===== src/rtl/hex_string_streamer_if.sv =====
// Handshake bundle between the word producer, the hex streamer and the character sink.
interface hex_string_streamer_if #(
  parameter int unsigned WIDTH = 32
);
  logic             in_valid;
  logic             in_ready;
  logic [WIDTH-1:0] in_value;
  logic             upper;
  logic             out_valid;
  logic             out_ready;
  logic [7:0]       out_char;
  logic             out_last;

  modport master (
    output in_valid, in_value, upper, out_ready,
    input  in_ready, out_valid, out_char, out_last
  );

  modport slave (
    input  in_valid, in_value, upper, out_ready,
    output in_ready, out_valid, out_char, out_last
  );
endinterface


===== src/rtl/hex_string_streamer.sv =====
// Streams a WIDTH-bit word as hex ASCII, MSB nibble first, optionally prefixed by "0x".
// Optional macro HEX_STRING_STREAMER_ZERO_SUPPRESS_EN drops leading zero digits.
module hex_string_streamer #(
  parameter int unsigned WIDTH  = 32,
  parameter bit          PREFIX = 1'b0
) (
  input logic                clk,
  input logic                rst,
  hex_string_streamer_if.slave io
);
  localparam int unsigned NDIGITS = WIDTH / 4;
  localparam int unsigned CW      = (NDIGITS > 1) ? $clog2(NDIGITS) : 1;

  typedef enum logic [1:0] {IDLE, PFX0, PFX1, DIGIT} state_e;

  state_e           state_q, state_d;
  logic [WIDTH-1:0] word_q, word_d;
  logic             upper_q, upper_d;
  logic [CW-1:0]    idx_q, idx_d;
  logic             in_ready_q, in_ready_d;
  logic             out_valid_q, out_valid_d;
  logic [7:0]       out_char_q, out_char_d;
  logic             out_last_q, out_last_d;
  logic [CW-1:0]    start_idx;
  logic [CW-1:0]    idx_dec;

  function automatic logic [7:0] hex_char(input logic [3:0] n, input logic up);
    if (n < 4'd10) return 8'h30 + {4'h0, n};
    // 8'h37 + 10 = "A", 8'h57 + 10 = "a"
    return (up ? 8'h37 : 8'h57) + {4'h0, n};
  endfunction

  function automatic logic [3:0] nib(input logic [WIDTH-1:0] w, input logic [CW-1:0] i);
    logic [WIDTH-1:0] s;
    s = w >> {i, 2'b00};
    return s[3:0];
  endfunction

  // Index of the first digit to emit for the word being offered
  always_comb begin
`ifdef HEX_STRING_STREAMER_ZERO_SUPPRESS_EN
    start_idx = '0;
    for (int unsigned i = 0; i < NDIGITS; i++) begin
      if (io.in_value[4*i +: 4] != 4'h0) start_idx = CW'(i);
    end
`else
    start_idx = CW'(NDIGITS - 1);
`endif
  end

  assign idx_dec = idx_q - CW'(1);

  always_comb begin
    state_d     = state_q;
    word_d      = word_q;
    upper_d     = upper_q;
    idx_d       = idx_q;
    out_valid_d = out_valid_q;
    out_char_d  = out_char_q;
    out_last_d  = out_last_q;

    case (state_q)
      IDLE: begin
        if (io.in_valid && in_ready_q) begin
          word_d      = io.in_value;
          upper_d     = io.upper;
          idx_d       = start_idx;
          out_valid_d = 1'b1;
          if (PREFIX) begin
            state_d    = PFX0;
            out_char_d = 8'h30;
            out_last_d = 1'b0;
          end else begin
            state_d    = DIGIT;
            out_char_d = hex_char(nib(io.in_value, start_idx), io.upper);
            out_last_d = (start_idx == '0);
          end
        end
      end
      PFX0: begin
        if (io.out_ready) begin
          state_d    = PFX1;
          out_char_d = 8'h78;
        end
      end
      PFX1: begin
        if (io.out_ready) begin
          state_d    = DIGIT;
          out_char_d = hex_char(nib(word_q, idx_q), upper_q);
          out_last_d = (idx_q == '0);
        end
      end
      DIGIT: begin
        if (io.out_ready) begin
          if (idx_q == '0) begin
            state_d     = IDLE;
            out_valid_d = 1'b0;
            out_char_d  = 8'h00;
            out_last_d  = 1'b0;
          end else begin
            idx_d      = idx_dec;
            out_char_d = hex_char(nib(word_q, idx_dec), upper_q);
            out_last_d = (idx_dec == '0);
          end
        end
      end
      default: state_d = IDLE;
    endcase

    in_ready_d = (state_d == IDLE);
  end

  always_ff @(posedge clk or posedge rst) begin
    if (rst) begin
      state_q     <= IDLE;
      word_q      <= '0;
      upper_q     <= 1'b0;
      idx_q       <= '0;
      in_ready_q  <= 1'b1;
      out_valid_q <= 1'b0;
      out_char_q  <= 8'h00;
      out_last_q  <= 1'b0;
    end else begin
      state_q     <= state_d;
      word_q      <= word_d;
      upper_q     <= upper_d;
      idx_q       <= idx_d;
      in_ready_q  <= in_ready_d;
      out_valid_q <= out_valid_d;
      out_char_q  <= out_char_d;
      out_last_q  <= out_last_d;
    end
  end

  assign io.in_ready  = in_ready_q;
  assign io.out_valid = out_valid_q;
  assign io.out_char  = out_char_q;
  assign io.out_last  = out_last_q;
endmodule


===== src/flat_wrapper.sv =====
// flat-port wrapper written by rule: the top's interface ports become plain ports
module hex_string_streamer_flat 
#(
  parameter int unsigned WIDTH  = 32,
  parameter bit          PREFIX = 1'b0
)
  (clk, rst, io_in_valid, io_in_value, io_upper, io_out_ready, io_in_ready, io_out_valid, io_out_char, io_out_last);
  hex_string_streamer_if #(.WIDTH(WIDTH)) io_i ();
  input logic clk;
  input logic rst;
  input wire logic [$bits(io_i.in_valid)-1:0] io_in_valid;
  input wire logic [$bits(io_i.in_value)-1:0] io_in_value;
  input wire logic [$bits(io_i.upper)-1:0] io_upper;
  input wire logic [$bits(io_i.out_ready)-1:0] io_out_ready;
  output wire logic [$bits(io_i.in_ready)-1:0] io_in_ready;
  output wire logic [$bits(io_i.out_valid)-1:0] io_out_valid;
  output wire logic [$bits(io_i.out_char)-1:0] io_out_char;
  output wire logic [$bits(io_i.out_last)-1:0] io_out_last;
  assign io_i.in_valid = io_in_valid;
  assign io_i.in_value = io_in_value;
  assign io_i.upper = io_upper;
  assign io_i.out_ready = io_out_ready;
  assign io_in_ready = io_i.in_ready;
  assign io_out_valid = io_i.out_valid;
  assign io_out_char = io_i.out_char;
  assign io_out_last = io_i.out_last;
  hex_string_streamer #(.WIDTH(WIDTH), .PREFIX(PREFIX)) u_core (.clk(clk), .rst(rst), .io(io_i));
endmodule

===== config.mk =====
export PLATFORM = ihp-sg13g2
export DESIGN_NAME = hex_string_streamer_flat
export DESIGN_NICKNAME = d
export VERILOG_FILES = /design/src/rtl/hex_string_streamer_if.sv /design/src/rtl/hex_string_streamer.sv /design/src/flat_wrapper.sv
export SDC_FILE = /design/constraint.sdc
export NUM_CORES = 1
export LEC_CHECK = 0
export ABC_AREA = 1
export BUFFER_PORTS_ARGS = -buffer_cell sg13g2_buf_2
export CORE_MARGIN = 20
export CORE_UTILIZATION = 40
export DETAILED_ROUTE_END_ITERATION = 10
export GPL_TIMING_DRIVEN = 0
export SLEW_MARGIN = 20
export SYNTH_ARGS = -nofsm -noshare
export SYNTH_HDL_FRONTEND = slang
export SYNTH_SLANG_ARGS = --single-unit

===== constraint.sdc =====
create_clock -name clk -period 1.53 [get_ports clk]
set_clock_uncertainty 0.15 [all_clocks]
set_input_delay 0.0765 -clock clk [delete_from_list [all_inputs] [get_ports clk]]
set_output_delay 0.0765 -clock clk [all_outputs]
set_load 0.05 [all_outputs]

# Word level (Yosys, flattened, before mapping)
# Cells that the tools add are included.
totals:
  out_inout_bits: 11
  word_cells: 84
  register_bits: 49
  input_bits: 37
op_classes:
  muxes: 43
  add_sub_neg: 7
  reduce_logical: 12
  order_cmp: 3
  shift: 2
  eq_ne: 9
ops:
  columns: ["operator", "n"]
  rows:
  - ["$mux 8", 11]
  - ["$shr 32x5->4", 2]
  - ["$pmux 8 s4", 1]
  - ["$add 6x4->7 const A", 3]
  - ["$mux 1", 17]
  - ["$add 8x4->8", 2]
  - ["$reduce_and 4->1", 4]
  - ["$mux 7", 2]
  - ["$lt 4x4->1 const B", 3]
  - ["$mux 2", 5]
  - ["$mux 3", 3]
  - ["$add 7x4->8", 1]
  - ["$ne 2x2->1 const B", 4]
  - ["$pmux 2 s4", 1]
  - ["$logic_not 3->1", 2]
  - ["$pmux 3 s2", 1]
  - ["$eq 2x2->1 const B", 2]
  - ["$logic_not 2->1", 2]
  - ["$ne 2x1->1 const B", 2]
  - ["$pmux 1 s3", 1]
  - ["$reduce_bool 3->1", 1]
  - ["$sub 3x1->3 const B", 1]
  - ["$eq 2x1->1 const B", 1]
  - ["$pmux 1 s2", 1]
  - ["other kinds (3)", 3]

# Longest topological paths before layout
# Gate-level depths: netlist of run 1.
logic_depth:
  ltp_word: 11
  ltp_mapped: 15

# Worst setup path before layout of run 1
# No wires, ideal clock.
synth_timing:
  path_kind: "flip-flop to flip-flop"
  startpoint: "reg u_core.idx_q[0]"
  endpoint: "reg u_core.out_char_q[0] (netlist: u_core.io.out_char[0])"
  slack_ns: 0.214
  arrival_time_ns: 1.046
  setup_time_ns: 0.120
  path_buffers: 0
  path_stages_with_launch: 11
  path_cell_list: "dfrbpq_1 -> nor2_2 -> xnor2_1 -> nand3_1 -> nand2_2 -> nand2_2 -> nand2_2 -> xnor2_1 -> nor2_1 -> nor2_1 -> nor2_1"
synth_via:
  elab_chain_cells: 11
synth_lines:
  columns: ["element", "line_no", "source"]
  rows:
  - ["start: declaration", "hex_string_streamer.sv:19", "logic [CW-1:0] idx_q, idx_d;"]
  - ["start signal: assignment", "hex_string_streamer.sv:127", "idx_q <= idx_d;"]
  - ["$sub 3x1->3", "hex_string_streamer.sv:51", "assign idx_dec = idx_q - CW'(1);"]
  - ["$shr 32x5->4", "hex_string_streamer.sv:35", "s = w >> {i, 2'b00};"]
  - ["$lt 4x4->1", "hex_string_streamer.sv:28", "if (n < 4'd10) return 8'h30 + {4'h0, n};"]
  - ["$mux 1", "hex_string_streamer.sv:28", null]
  - ["$mux 1", "hex_string_streamer.sv:95", "if (idx_q == '0) begin"]
  - ["$mux 1", "hex_string_streamer.sv:94", "if (io.out_ready) begin"]
  - ["$mux 1", "hex_string_streamer.sv:62", "case (state_q)"]
  - ["$mux 8", "hex_string_streamer.sv:30", "return (up ? 8'h37 : 8'h57) + {4'h0, n};"]
  - ["$mux 8", "hex_string_streamer.sv:95", null]
  - ["$mux 8", "hex_string_streamer.sv:94", null]
  - ["$pmux 8 s4 (*)", "hex_string_streamer.sv:62", null]
  - ["end signal: assignment", "hex_string_streamer.sv:130", "out_char_q <= out_char_d;"]
  - ["end: declaration", "hex_string_streamer.sv:22", "logic [7:0] out_char_q, out_char_d;"]
# Every way passes the cells marked *; elsewhere a longest branch is shown, timed or not. The select of a mux whose other input is x is not followed.
# A chain may end at the register's enable or synchronous reset.

# Worst setup path after layout of run 1
# Ends and elaborated chain as after synthesis.

==> summary.log, run 1 <==
INFO  placement      placedCellCount=446
INFO  clock_network  clk_root_buffer_cell=buf_4
INFO  sta            relSlewSlack=0.8783
INFO  layout         mostFrequentLayoutCell=nand2_1
INFO  power          power_density=811.8nW/um^2
INFO  layout         mostFrequentLayoutCells=nand2_1, buf_2, dfrbpq_1
INFO  logic_synthesis syn_nets=416
INFO  clock_network  ctsLongestPathBuffers=2
INFO  grt            global_route.overflow_total=0
INFO  grt            grt_pass1_wl=18.94mm
INFO  layout         synthToLayoutAreaGrowth=36.87%
INFO  route          metal3RoutedLength=5.339mm
INFO  logic_synthesis syn-mean-instance-area=13.58um^2
INFO  route          drtPass1Iterations=4
INFO  sta            slew_viol_final=0
INFO  placement      placement.io_buffers=46
INFO  floorplan      design.portCount=48
INFO  clock_network  number_of_levels_in_the_clock_h_tree=3
INFO  critical_path  setup.worst_path.end_class=register
INFO  route          wl_metal4=619um
INFO  sta            rsz0062_at_grt=yes
INFO  layout         fin_util=0.5674
INFO  clock_network  tritoncts=done
INFO  placement      post-dp-hpwl=9.226mm
INFO  sta            fmaxAchievable=0.6453GHz
INFO  grt            grt_usage=0.07108
INFO  clock_network  number_of_sinks_driven_by_the_clock_tree=48
INFO  sta            final_hold_violating_endpoints=0
INFO  layout         drive_above_1_share=0.2785
INFO  grt            antenna_found_initial=0
INFO  logic_synthesis yosys_register_bits=48
INFO  power          power_switching=2133uW
INFO  route          drtAntennaViolNets=0
INFO  floorplan      core_region_area=12420um^2
INFO  sta            tightestPinTransition=305.1ps
INFO  sta            setup_slack=-19.69ps
INFO  route          routedLengthmetal2=6.700mm
INFO  sta            post-route-min-period=1550ps
INFO  logic_synthesis synth-seq-area-share=0.4569
INFO  layout         final_nets=556
INFO  route          via_per_inst=5.760
INFO  floorplan      initial_core_util=0.4145
INFO  layout         num_antenna_cells=0
INFO  floorplan      floorplan.die_area=23540um^2
INFO  run_status     outcome=complete, but fails checks
INFO  sta            whs=74.31ps
INFO  clock_network  clk_latency=230ps
INFO  route          route.detailed.wl_per_inst=24.48um
INFO  grt            first_global_vias=2961
INFO  power          seqPwrFrac=0.382
INFO  hold_path      class_of_the_tightest_hold_or_removal_check=in2reg
INFO  placement      placement_stage_cell_area=5717um^2
INFO  route          routed_wl=12.66mm
INFO  route          detail_route.iter0.violations=218
INFO  power          power.share.clock=0.085
INFO  route          post-route-drc-count=0
INFO  power          logic_gate_share_of_total_power=0.534
INFO  sta            final_min_period_over_clock_period=1.013
INFO  critical_path  worst-path-max-fanout=8
INFO  floorplan      core.rowCount=29
INFO  sta            post_route_setup_tns=-40.61ps
INFO  placement      routabilityCongestion=0.4930
INFO  grt            grt_start_max_net_pins=9
INFO  logic_synthesis ys_top_cells_by_area=dfrbpq_1, nand2_1, o21ai_1
INFO  run            timing.max_cap.violations=0
INFO  sta            number_of_max_fanout_violations_in_the_final_report=0
INFO  logic_synthesis yosys_warnings=1
INFO  floorplan      tap_cells=0
INFO  logic_synthesis synth_largest_area_cell=dfrbpq_1
INFO  critical_path  start_kind=register
INFO  layout         layout.cell_area.non_filler=7045um^2
INFO  critical_path  timing_worst_setup_path_type=reg2reg
INFO  power          p_int=3586uW
INFO  power          vdd_drop_max=14.11mV
INFO  route          top_signal_layer_used=Metal4
INFO  sta            final-setup-viol-count=3
INFO  power          leakage=0.3888uW
INFO  logic_synthesis synth.cell_area=5147um^2
INFO  logic_synthesis netlist-cell-type-count=25
INFO  logic_synthesis syn-instance-count=379
INFO  logic_synthesis yosysTopAreaCellShare=0.4569
INFO  critical_path  critPathArrivalTime=1520ps
INFO  route          num_vias=2978
INFO  floorplan      dieHeight=153.4um
INFO  power          switching_share=0.3729
INFO  clock_network  worst_setup_hold_path_clk_slew=50ps
INFO  critical_path  required_time_of_the_critical_path=1500ps
INFO  clock_network  cts_buffers=9
INFO  run_status     violations=negative setup slack
INFO  layout         layoutNonFillerInstCount=517
INFO  floorplan      die_x=153.4um
-- worst max-delay path, cell delays in order, from the launching register on --
cell,delay [ps]
dfrbpq_2,210
buf_8,80
buf_16,70
nor2_2,90
buf_8,110
nand2_2,40
o21ai_1,60
nor3_2,60
nor2_2,120
nand3_1,160
nand2_1,90
nand2_2,60
nand2_2,50
nor2_2,30
nor2_1,40
-- final cells by class --
class	instances	area, um^2
buffer	10	134.3
fill	685	5372
timing repair buffer	129	1588
inverter	49	283.0
clock buffer	9	130.6
multi-input combinational	271	2546
sequential	48	2357
tie	1	7.258
-- final timing paths --
kind	cells past startpoint	slack (ps)	endpoint	startpoint
max reg2reg	14	-20	u_core.io.out_char[0]	u_core.idx_q[0]
min in group asynchronous	3	150	u_core.word_q[7]	rst
min reg2reg	2	150	u_core.io.out_last	u_core.io.out_last
max	14	-20	u_core.io.out_char[0]	u_core.idx_q[0]
min	5	70	u_core.idx_q[2]	io_in_valid
max in group asynchronous	4	730	u_core.io.out_char[1]	rst
-- metal layers --
metal / vias to the layer above / GRT usage
Metal5: - / 0
Metal4: 0 / 0
Metal3: 100 / 0.1066
Metal2: 1346 / 0.1876
Metal1: 1532 / -
-- stage by stage --
step	setup slack [ps]	total power, uW
4_1_cts	-6.265	5150
3_3_place_gp	-150.8	4230
5_1_grt	-104.8	6041
3_5_place_dp	-338.6	4333
6_report	-19.69	5719
2_1_floorplan	214.2	3723
-- Yosys cell counts --
cell      instances
tielo             1
mux2_1           12
nor4_1            1
nand3_1          22
nor2b_1           4
nand2b_1          6
buf_1             5
and2_1            2
nor3_1           10
inv_2             3
dfrbpq_1         48
a22oi_1          11
nand4_1           2
o21ai_1          36
a21oi_1           9
buf_2             2
inv_1            46
nor2_1           44
nand3b_1          1
a221oi_1          1
xnor2_1           3
nor2_2            5
nand2_1          94
buf_8             3
nand2_2           8
-- timing repair --
action | CTS | global route
hold buffers | 34 | 0
hold endpoints to repair | 34 | 0
pin swaps | 9 | 22
setup buffers | 11 | 17
setup endpoints to repair | 35 | 33
gates resized for setup | 38 | 51
-- cells by family (layout without fill, tap and decap cells) --
| kind of cell | count (synthesis) | count (layout) | synth area share |
|---|---|---|---|
| and+or+nand+nor | 199 | 199 | 0.3084 |
| buffers and inverters | 59 | 197 | 0.07720 |
| AOI/OAI and AO/OA | 57 | 57 | 0.1053 |
| DFF | 48 | 48 | 0.4569 |
| muxes | 12 | 12 | 0.04230 |
| xor gates and xnor gates | 3 | 3 | 0.008460 |
| other | 1 | 1 | 0.001410 |
-- power groups by stage --
stage	Sequential (uW)	Combinational, uW	Clock [uW]
6_report	2180	3050	485
5_1_grt	2210	3300	537
4_1_cts	2180	2470	500
3_5_place_dp	2190	2140	0
3_3_place_gp	2180	2050	0
2_1_floorplan	2320	1400	0
-- sequential cells by signal, summed over array words and instances (netlist names) --
register	count
u_core.idx_q	3
u_core.io.in_ready	1
u_core.io.out_char	7
u_core.io.out_last	1
u_core.io.out_valid	1
u_core.state_q	2
u_core.upper_q	1
u_core.word_q	32
Note: power is estimated with default switching activity, not from simulation.
==> inputs of run 2 (changes only) <==
Settings changed: HOLD_SLACK_MARGIN from default to 0.08.
Clock period 1.53 ns to 1.3 ns, I/O delays scaled along.
==> run 2 against run 1 <==
The flow still finishes with violations (negative setup slack). Worst setup slack got worse by 230 ps. Critical path depth grew 1. Flip-flop and latch count stayed put. Global-route usage up 0.35 points. Clock-buffer cell count increased by 7. Sequential share of layout area decreased by 1.2 points. Core utilization increased by 2.1 points. Sequential power is 18% higher. Die area unchanged. Routed wire length increased by 3.2%. Power rose by 20%. Non-clock buffer count rose by 14. Critical path type unchanged.
==> summary.log, run 2 (synthesis gave the netlist of run 1 again) <==
INFO  route          wl_metal4=896um [+45%]
INFO  placement      post-dp-hpwl=9.255mm [+0.32%]
INFO  layout         mostFrequentLayoutCells=nand2_1, buf_2, buf_1
INFO  run_status     violations=negative setup slack
INFO  run            timing.max_cap.violations=0 [unchanged]
INFO  critical_path  r2r_setup_slack=-240ps [-230 ps]
INFO  critical_path  critPathArrivalTime=1510ps [about the same]
INFO  layout         final_nets=570 [+2.5%]
INFO  route          detail_route.iter0.violations=218 [unchanged]
INFO  sta            post-route-min-period=1545ps [-4.968 ps]
INFO  clock_network  clk_latency=240ps [about the same]
INFO  placement      post-place-ws=-525.5ps [-187.0 ps]
INFO  sta            fmaxAchievable=0.6474GHz [+0.32%]
INFO  sta            tightestPinTransition=308.1ps [+2.919 ps]
INFO  grt            grt_start_max_net_pins=9 [unchanged]
INFO  floorplan      die_x=153.4um [unchanged]
INFO  clock_network  worst_setup_hold_path_clk_slew=50ps [about the same]
INFO  route          routedLengthmetal2=6.688mm [-0.18%]
INFO  critical_path  timing.rr.end=u_core.io.out_char[0]
INFO  critical_path  setup.worst_path.end_class=register
INFO  critical_path  timing_worst_setup_path_type=reg2reg
INFO  critical_path  cp-startpoint=u_core.idx_q[1]
INFO  clock_network  tritoncts=done
INFO  grt            grt_pass1_wl=20.04mm [+5.9%]
INFO  critical_path  worst_reg_to_reg_path_cell_count=15 [+1]
INFO  placement      placement.io_buffers=46 [unchanged]
INFO  grt            global_route.overflow_total=0 [unchanged]
INFO  layout         fillers=666 [-2.8%]
INFO  floorplan      initial_core_util=0.4145 [unchanged]
INFO  floorplan      core.rowCount=29 [unchanged]
INFO  sta            rsz0062_at_grt=yes
INFO  critical_path  required_time_of_the_critical_path=1270ps [-230 ps]
INFO  grt            antenna_found_initial=0 [unchanged]
INFO  sta            final-setup-viol-count=8 [+5]
INFO  floorplan      dieHeight=153.4um [unchanged]
INFO  placement      placedCellCount=446 [unchanged]
INFO  layout         final-seq-area=2359um^2 [about the same]
INFO  route          drtAntennaViolNets=0 [unchanged]
INFO  route          routed_wl=13.06mm [+3.2%]
INFO  critical_path  start_kind=register
INFO  sta            number_of_max_fanout_violations_in_the_final_report=0 [unchanged]
INFO  clock_network  number_of_sinks_driven_by_the_clock_tree=48 [unchanged]
INFO  floorplan      design.portCount=48 [unchanged]
INFO  sta            slew_viol_final=0 [unchanged]
INFO  grt            first_global_vias=3034 [+2.5%]
INFO  layout         drive_above_1_share=0.2751 [-0.003437]
INFO  route          num_vias=3135 [+5.3%]
INFO  sta            final_min_period_over_clock_period=1.188 [+0.1754]
INFO  floorplan      tap_cells=0 [unchanged]
INFO  hold_path      class_of_the_tightest_hold_or_removal_check=in2async
INFO  layout         mostFrequentLayoutCell=nand2_1
INFO  layout         largest_register_ff_count=32 [unchanged]
INFO  critical_path  r2r_start=u_core.idx_q[1]
INFO  route          metal3RoutedLength=5.457mm [+2.2%]
INFO  floorplan      floorplan.die_area=23540um^2 [unchanged]
INFO  clock_network  number_of_levels_in_the_clock_h_tree=3 [unchanged]
INFO  layout         registers.top_by_ff_count=u_core.word_q
INFO  sta            relSlewSlack=0.8771 [-0.001164]
INFO  run_status     outcome=complete, but fails checks
INFO  power          power_density=939.8nW/um^2 [+16%]
INFO  sta            setup_slack=-244.7ps [-225.0 ps]
INFO  sta            final_hold_violating_endpoints=0 [unchanged]
INFO  route          route.detailed.wl_per_inst=24.28um [-0.84%]
INFO  floorplan      core_region_area=12420um^2 [unchanged]
INFO  placement      routabilityCongestion=0.4876 [-1.1%]
INFO  clock_network  ctsLongestPathBuffers=2 [unchanged]
INFO  layout         multi_input_comb_area=2564um^2 [+0.71%]
INFO  placement      placement_stage_cell_area=5724um^2 [+0.13%]
INFO  critical_path  crit_end=u_core.io.out_char[0]
INFO  power          vdd_drop_max=13.03mV [-7.7%]
INFO  layout         layout.cell_area.non_filler=7307um^2 [+3.7%]
INFO  route          post-route-drc-count=0 [unchanged]
INFO  layout         layoutNonFillerInstCount=538 [+4.1%]
INFO  grt            grt_usage=0.07453 [+0.003453]
INFO  layout         synthToLayoutAreaGrowth=41.95%
INFO  power          leakage=0.3757uW [-3.4%]
INFO  layout         num_antenna_cells=0 [unchanged]
INFO  critical_path  worst-path-max-fanout=6 [-2]
INFO  clock_network  cts_buffers=9 [unchanged]
INFO  clock_network  clk_root_buffer_cell=buf_4
INFO  route          drtPass1Iterations=4 [unchanged]
INFO  route          via_per_inst=5.827 [+1.2%]
INFO  sta            whs=113.1ps [+38.78 ps]
[run 2: power by group]
group	internal, uW	switching (uW)	total, uW
Sequential	2410	161	2570
Combinational	1580	2050	3630
Clock	315	347	662
Total	4310	2560	6870
[run 2: worst min path at each step]
stage,from,to,slack [ps],depth (start not counted)
floorplan,io_upper,u_core.upper_q,10,2
global placement,io_in_value[21],u_core.word_q[21],80,3
global route,rst,u_core.word_q[3],120,3
detailed placement,io_in_value[6],u_core.word_q[6],80,3
finish,rst,u_core.word_q[3],110,3
CTS,io_in_valid,u_core.idx_q[2],50,5
[run 2: area by class of cell]
class	instances	share of cell area
Inverter	49	0.03924
Timing Repair Buffer	143	0.2342
Multi-Input combinational cell	271	0.3509
Buffer	10	0.02707
Tie cell	1	0.0009933
Sequential cell	48	0.3228
Clock buffer	16	0.02483
[run 2: through the flow]
step | total power [uW] | TNS, ps | utilization
3_5_place_dp | 5096 | -15560 | 0.4610
4_1_cts | 6520 | -1227 | 0.5669
6_report | 6867 | -1498 | 0.5884
2_1_floorplan | 4397 | 0 | -
5_1_grt | 7246 | -2310 | 0.5884
3_3_place_gp | 4991 | -22300 | 0.4487
[run 2: per-layer routing]
metal	global-route usage	vias up	part of all wire
Metal5	0	-	0.0015
Metal4	0.001942	2	0.069
Metal3	0.1102	144	0.42
Metal2	0.1969	1416	0.51
Metal1	-	1573	-
[run 2: critical path, stage by stage, from the launching register on]
cell      delay [ps]
dfrbpq_2         220
buf_8             90
buf_16            70
buf_1             70
nand2_2           60
buf_1             70
nor2_1            40
nor3_1           110
nand2_1          100
nand2_2           80
nand3_1          120
nand2_1           60
nand2_1           60
nand2_2           50
nor2_2            30
nor2_1            40
[run 2: repair_timing]
| action | CTS | global route |
|---|---|---|
| setup buffers | 28 | 13 |
| hold buffers | 35 | 0 |
| endpoints found under the hold margin | 43 | 0 |
| pin swaps | 30 | 32 |
| gates resized for setup | 64 | 35 |
| endpoints found under the setup margin | 46 | 34 |
==> inputs of run 3 (changes only) <==
Settings changed: CORE_ASPECT_RATIO from default to 0.75.
==> run 3 against run 2 <==
The run still ends with negative setup slack unresolved. Design area is 0.57% lower. Die area is 0.40% higher. Sequential power hardly changed. Fmax is 0.67% higher. Flip-flop and latch count stayed put. Core utilization hardly changed. Worst setup slack better by 10 ps. Power is 1.8% lower. First-iteration DRC count is 0.46% higher. Via count is 4.8% lower. Sequential share of layout area is 0.21 points higher.
==> summary.log, run 3 (synthesis gave the netlist of run 1 again) <==
INFO  run_status     outcome=complete, but fails checks
INFO  run_status     violations=negative setup slack
INFO  sta            rsz0062_at_grt=yes
INFO  placement      placement_stage_cell_area=5732um^2 [+0.13%]
INFO  critical_path  required_time_of_the_critical_path=1270ps [about the same]
INFO  grt            grt_pass1_wl=19.70mm [-1.7%]
INFO  critical_path  critPathArrivalTime=1500ps [about the same]
INFO  grt            grt_start_max_net_pins=9 [unchanged]
INFO  layout         layout.cell_area.non_filler=7265um^2 [-0.57%]
INFO  grt            gr-max-usage-layer=Metal2
INFO  layout         mostFrequentLayoutCell=nand2_1
INFO  critical_path  start_kind=register
INFO  grt            first_global_vias=2997 [-1.2%]
INFO  grt            grtUsagemetal2=0.1707 [-0.02620]
INFO  power          vdd_drop_max=22.63mV [+74%]
INFO  floorplan      core_region_area=12340um^2 [-0.64%]
INFO  route          via_per_inst=5.620 [-3.6%]
INFO  layout         mostFrequentLayoutCells=nand2_1, buf_2, buf_1
INFO  floorplan      design.portCount=48 [unchanged]
INFO  placement      post-dp-hpwl=9.503mm [+2.7%]
INFO  placement      post-place-ws=-591.1ps [-65.56 ps]
INFO  clock_network  clk_latency=240ps [about the same]
INFO  layout         num_antenna_cells=0 [unchanged]
INFO  power          p_int=4228uW [-1.8%]
INFO  clock_network  ctsLongestPathBuffers=2 [unchanged]
INFO  run            timing.max_cap.violations=0 [unchanged]
INFO  sta            number_of_max_fanout_violations_in_the_final_report=0 [unchanged]
INFO  route          detail_route.iter0.violations=219 [+0.46%]
INFO  clock_network  cts_buffers=9 [unchanged]
INFO  layout         registers.top_by_ff_count=u_core.word_q
INFO  grt            global_route.overflow_total=0 [unchanged]
INFO  critical_path  r2r_setup_slack=-230ps [about the same]
INFO  placement      routabilityCongestion=0.5006 [+2.7%]
INFO  route          routed_wl=13.21mm [+1.1%]
INFO  sta            final-setup-viol-count=7 [-1]
INFO  hold_path      class_of_the_tightest_hold_or_removal_check=in2async
INFO  layout         largest_register_ff_count=32 [unchanged]
INFO  power          power_density=927.8nW/um^2 [-1.3%]
INFO  floorplan      initial_core_util=0.4172 [+0.002682]
INFO  route          drtPass1Iterations=4 [unchanged]
INFO  grt            antenna_found_initial=0 [unchanged]
INFO  sta            slew_viol_final=0 [unchanged]
INFO  floorplan      tap_cells=0 [unchanged]
INFO  sta            setup_slack=-234.4ps [+10.32 ps]
INFO  power          logic_gate_share_of_total_power=0.522 [-0.007]
INFO  power          switching_share=0.3726 [about the same]
INFO  critical_path  setup.worst_path.end_class=register
INFO  sta            final_hold_violating_endpoints=0 [unchanged]
INFO  route          num_vias=2984 [-4.8%]
INFO  floorplan      die_x=171.0um [+11%]
INFO  route          route.detailed.wl_per_inst=24.88um [+2.5%]
INFO  clock_network  number_of_sinks_driven_by_the_clock_tree=48 [unchanged]
INFO  sta            tightestPinTransition=299.4ps [-8.705 ps]
INFO  grt            grt_usage=0.07378 [-0.0007552]
INFO  sta            relSlewSlack=0.8806 [+0.003472]
INFO  clock_network  clk_root_buffer_cell=buf_4
INFO  layout         synthToLayoutAreaGrowth=41.14%
INFO  floorplan      core.rowCount=25 [-14%]
INFO  floorplan      floorplan.die_area=23640um^2 [+0.40%]
INFO  critical_path  worst-path-max-fanout=8 [+2]
INFO  clock_network  worst_setup_hold_path_clk_slew=50ps [about the same]
INFO  grt            use_metal3=0.1249 [+0.01475]
INFO  clock_network  tritoncts=done
INFO  clock_network  number_of_levels_in_the_clock_h_tree=3 [unchanged]
INFO  power          leakage=0.3735uW [-0.57%]
INFO  power          power_switching=2511uW [-1.9%]
INFO  floorplan      dieHeight=138.2um [-9.9%]
INFO  layout         final_nets=564 [-1.1%]
INFO  grt            globalRoutemetal4Util=0.004372 [+0.002430]
INFO  sta            fmaxAchievable=0.6517GHz [+0.67%]
INFO  route          post-route-drc-count=0 [unchanged]
INFO  route          drtAntennaViolNets=0 [unchanged]
INFO  power          power.share.clock=0.095 [about the same]
INFO  critical_path  timing_worst_setup_path_type=reg2reg
INFO  layout         drive_above_1_share=0.2693 [-0.005790]
INFO  power          seqPwrFrac=0.383 [+0.009]
INFO  sta            final_min_period_over_clock_period=1.180 [-0.007941]
INFO  sta            post-route-min-period=1534ps [-10.32 ps]
INFO  placement      placement.io_buffers=46 [unchanged]
==> run 3: stage by stage <==
stage,util,TNS [ps],total power [uW],hold WS (ps),cells
CTS,0.5669,-1120,6408,81.84,516
floorplan,-,0,4397,14.39,379
finish,0.5888,-1427,6740,106.0,531
global route,0.5888,-2174,7108,104.8,531
global placement,0.4516,-23020,4986,80.69,425
detailed placement,0.4646,-18810,5097,83.89,447
==> run 3: final timing paths <==
kind	from	to	depth (start not counted)
worst min register to register	u_core.io.out_last	u_core.io.out_last	2
min in group clk	u_core.io.out_last	u_core.io.out_last	2
worst min-delay path	rst	u_core.io.out_last	3
max in group asynchronous	rst	u_core.word_q[21]	5
worst max-delay path	u_core.idx_q[1]	u_core.io.out_char[0]	15
worst max register to register	u_core.idx_q[1]	u_core.io.out_char[0]	15
==> run 3: timing repair <==
action | in CTS | in global routing
endpoints found under the hold margin | 42 | 0
pin swaps | 18 | 29
hold buffers | 34 | 0
setup buffers | 20 | 15
endpoints found under the setup margin | 46 | 21
resized for setup | 63 | 33
==> run 3: final cells by class <==
type / count / area, um^2
tie cells: 1 / 7.258
plain buffers: 10 / 194.1
inverters: 49 / 288.5
repair buffers: 137 / 1704
flip-flops and latches: 48 / 2361
clock buffers: 15 / 174.2
multi-input cells: 271 / 2537
fillers: 664 / 5073
==> run 3: power groups by stage <==
stage          logic, uW  registers, uW  clock network, uW
4_1_cts             3180           2570                664
3_3_place_gp        2410           2580                  0
3_5_place_dp        2510           2590                  0
2_1_floorplan       1660           2740                  0
5_1_grt             3780           2600                728
6_report            3520           2580                643
==> run 3: worst max-delay path, cell delays in order, from the launching register on <==
cell	delay, ps
dfrbpq_2	210
nor2_2	110
buf_8	110
buf_16	70
buf_16	70
nand2_2	40
o21ai_1	60
nor2_2	70
nand2_2	40
nand2_2	90
nand2_2	60
nand2_2	70
xnor2_1	110
nor2_1	70
nor2_1	40
nor2_1	60
==> run 3: per-layer routing <==
layer,routed length (um),part of all wire
Metal5,29,0.0022
Metal3,6172,0.47
Metal4,867,0.066
Metal2,6141,0.46
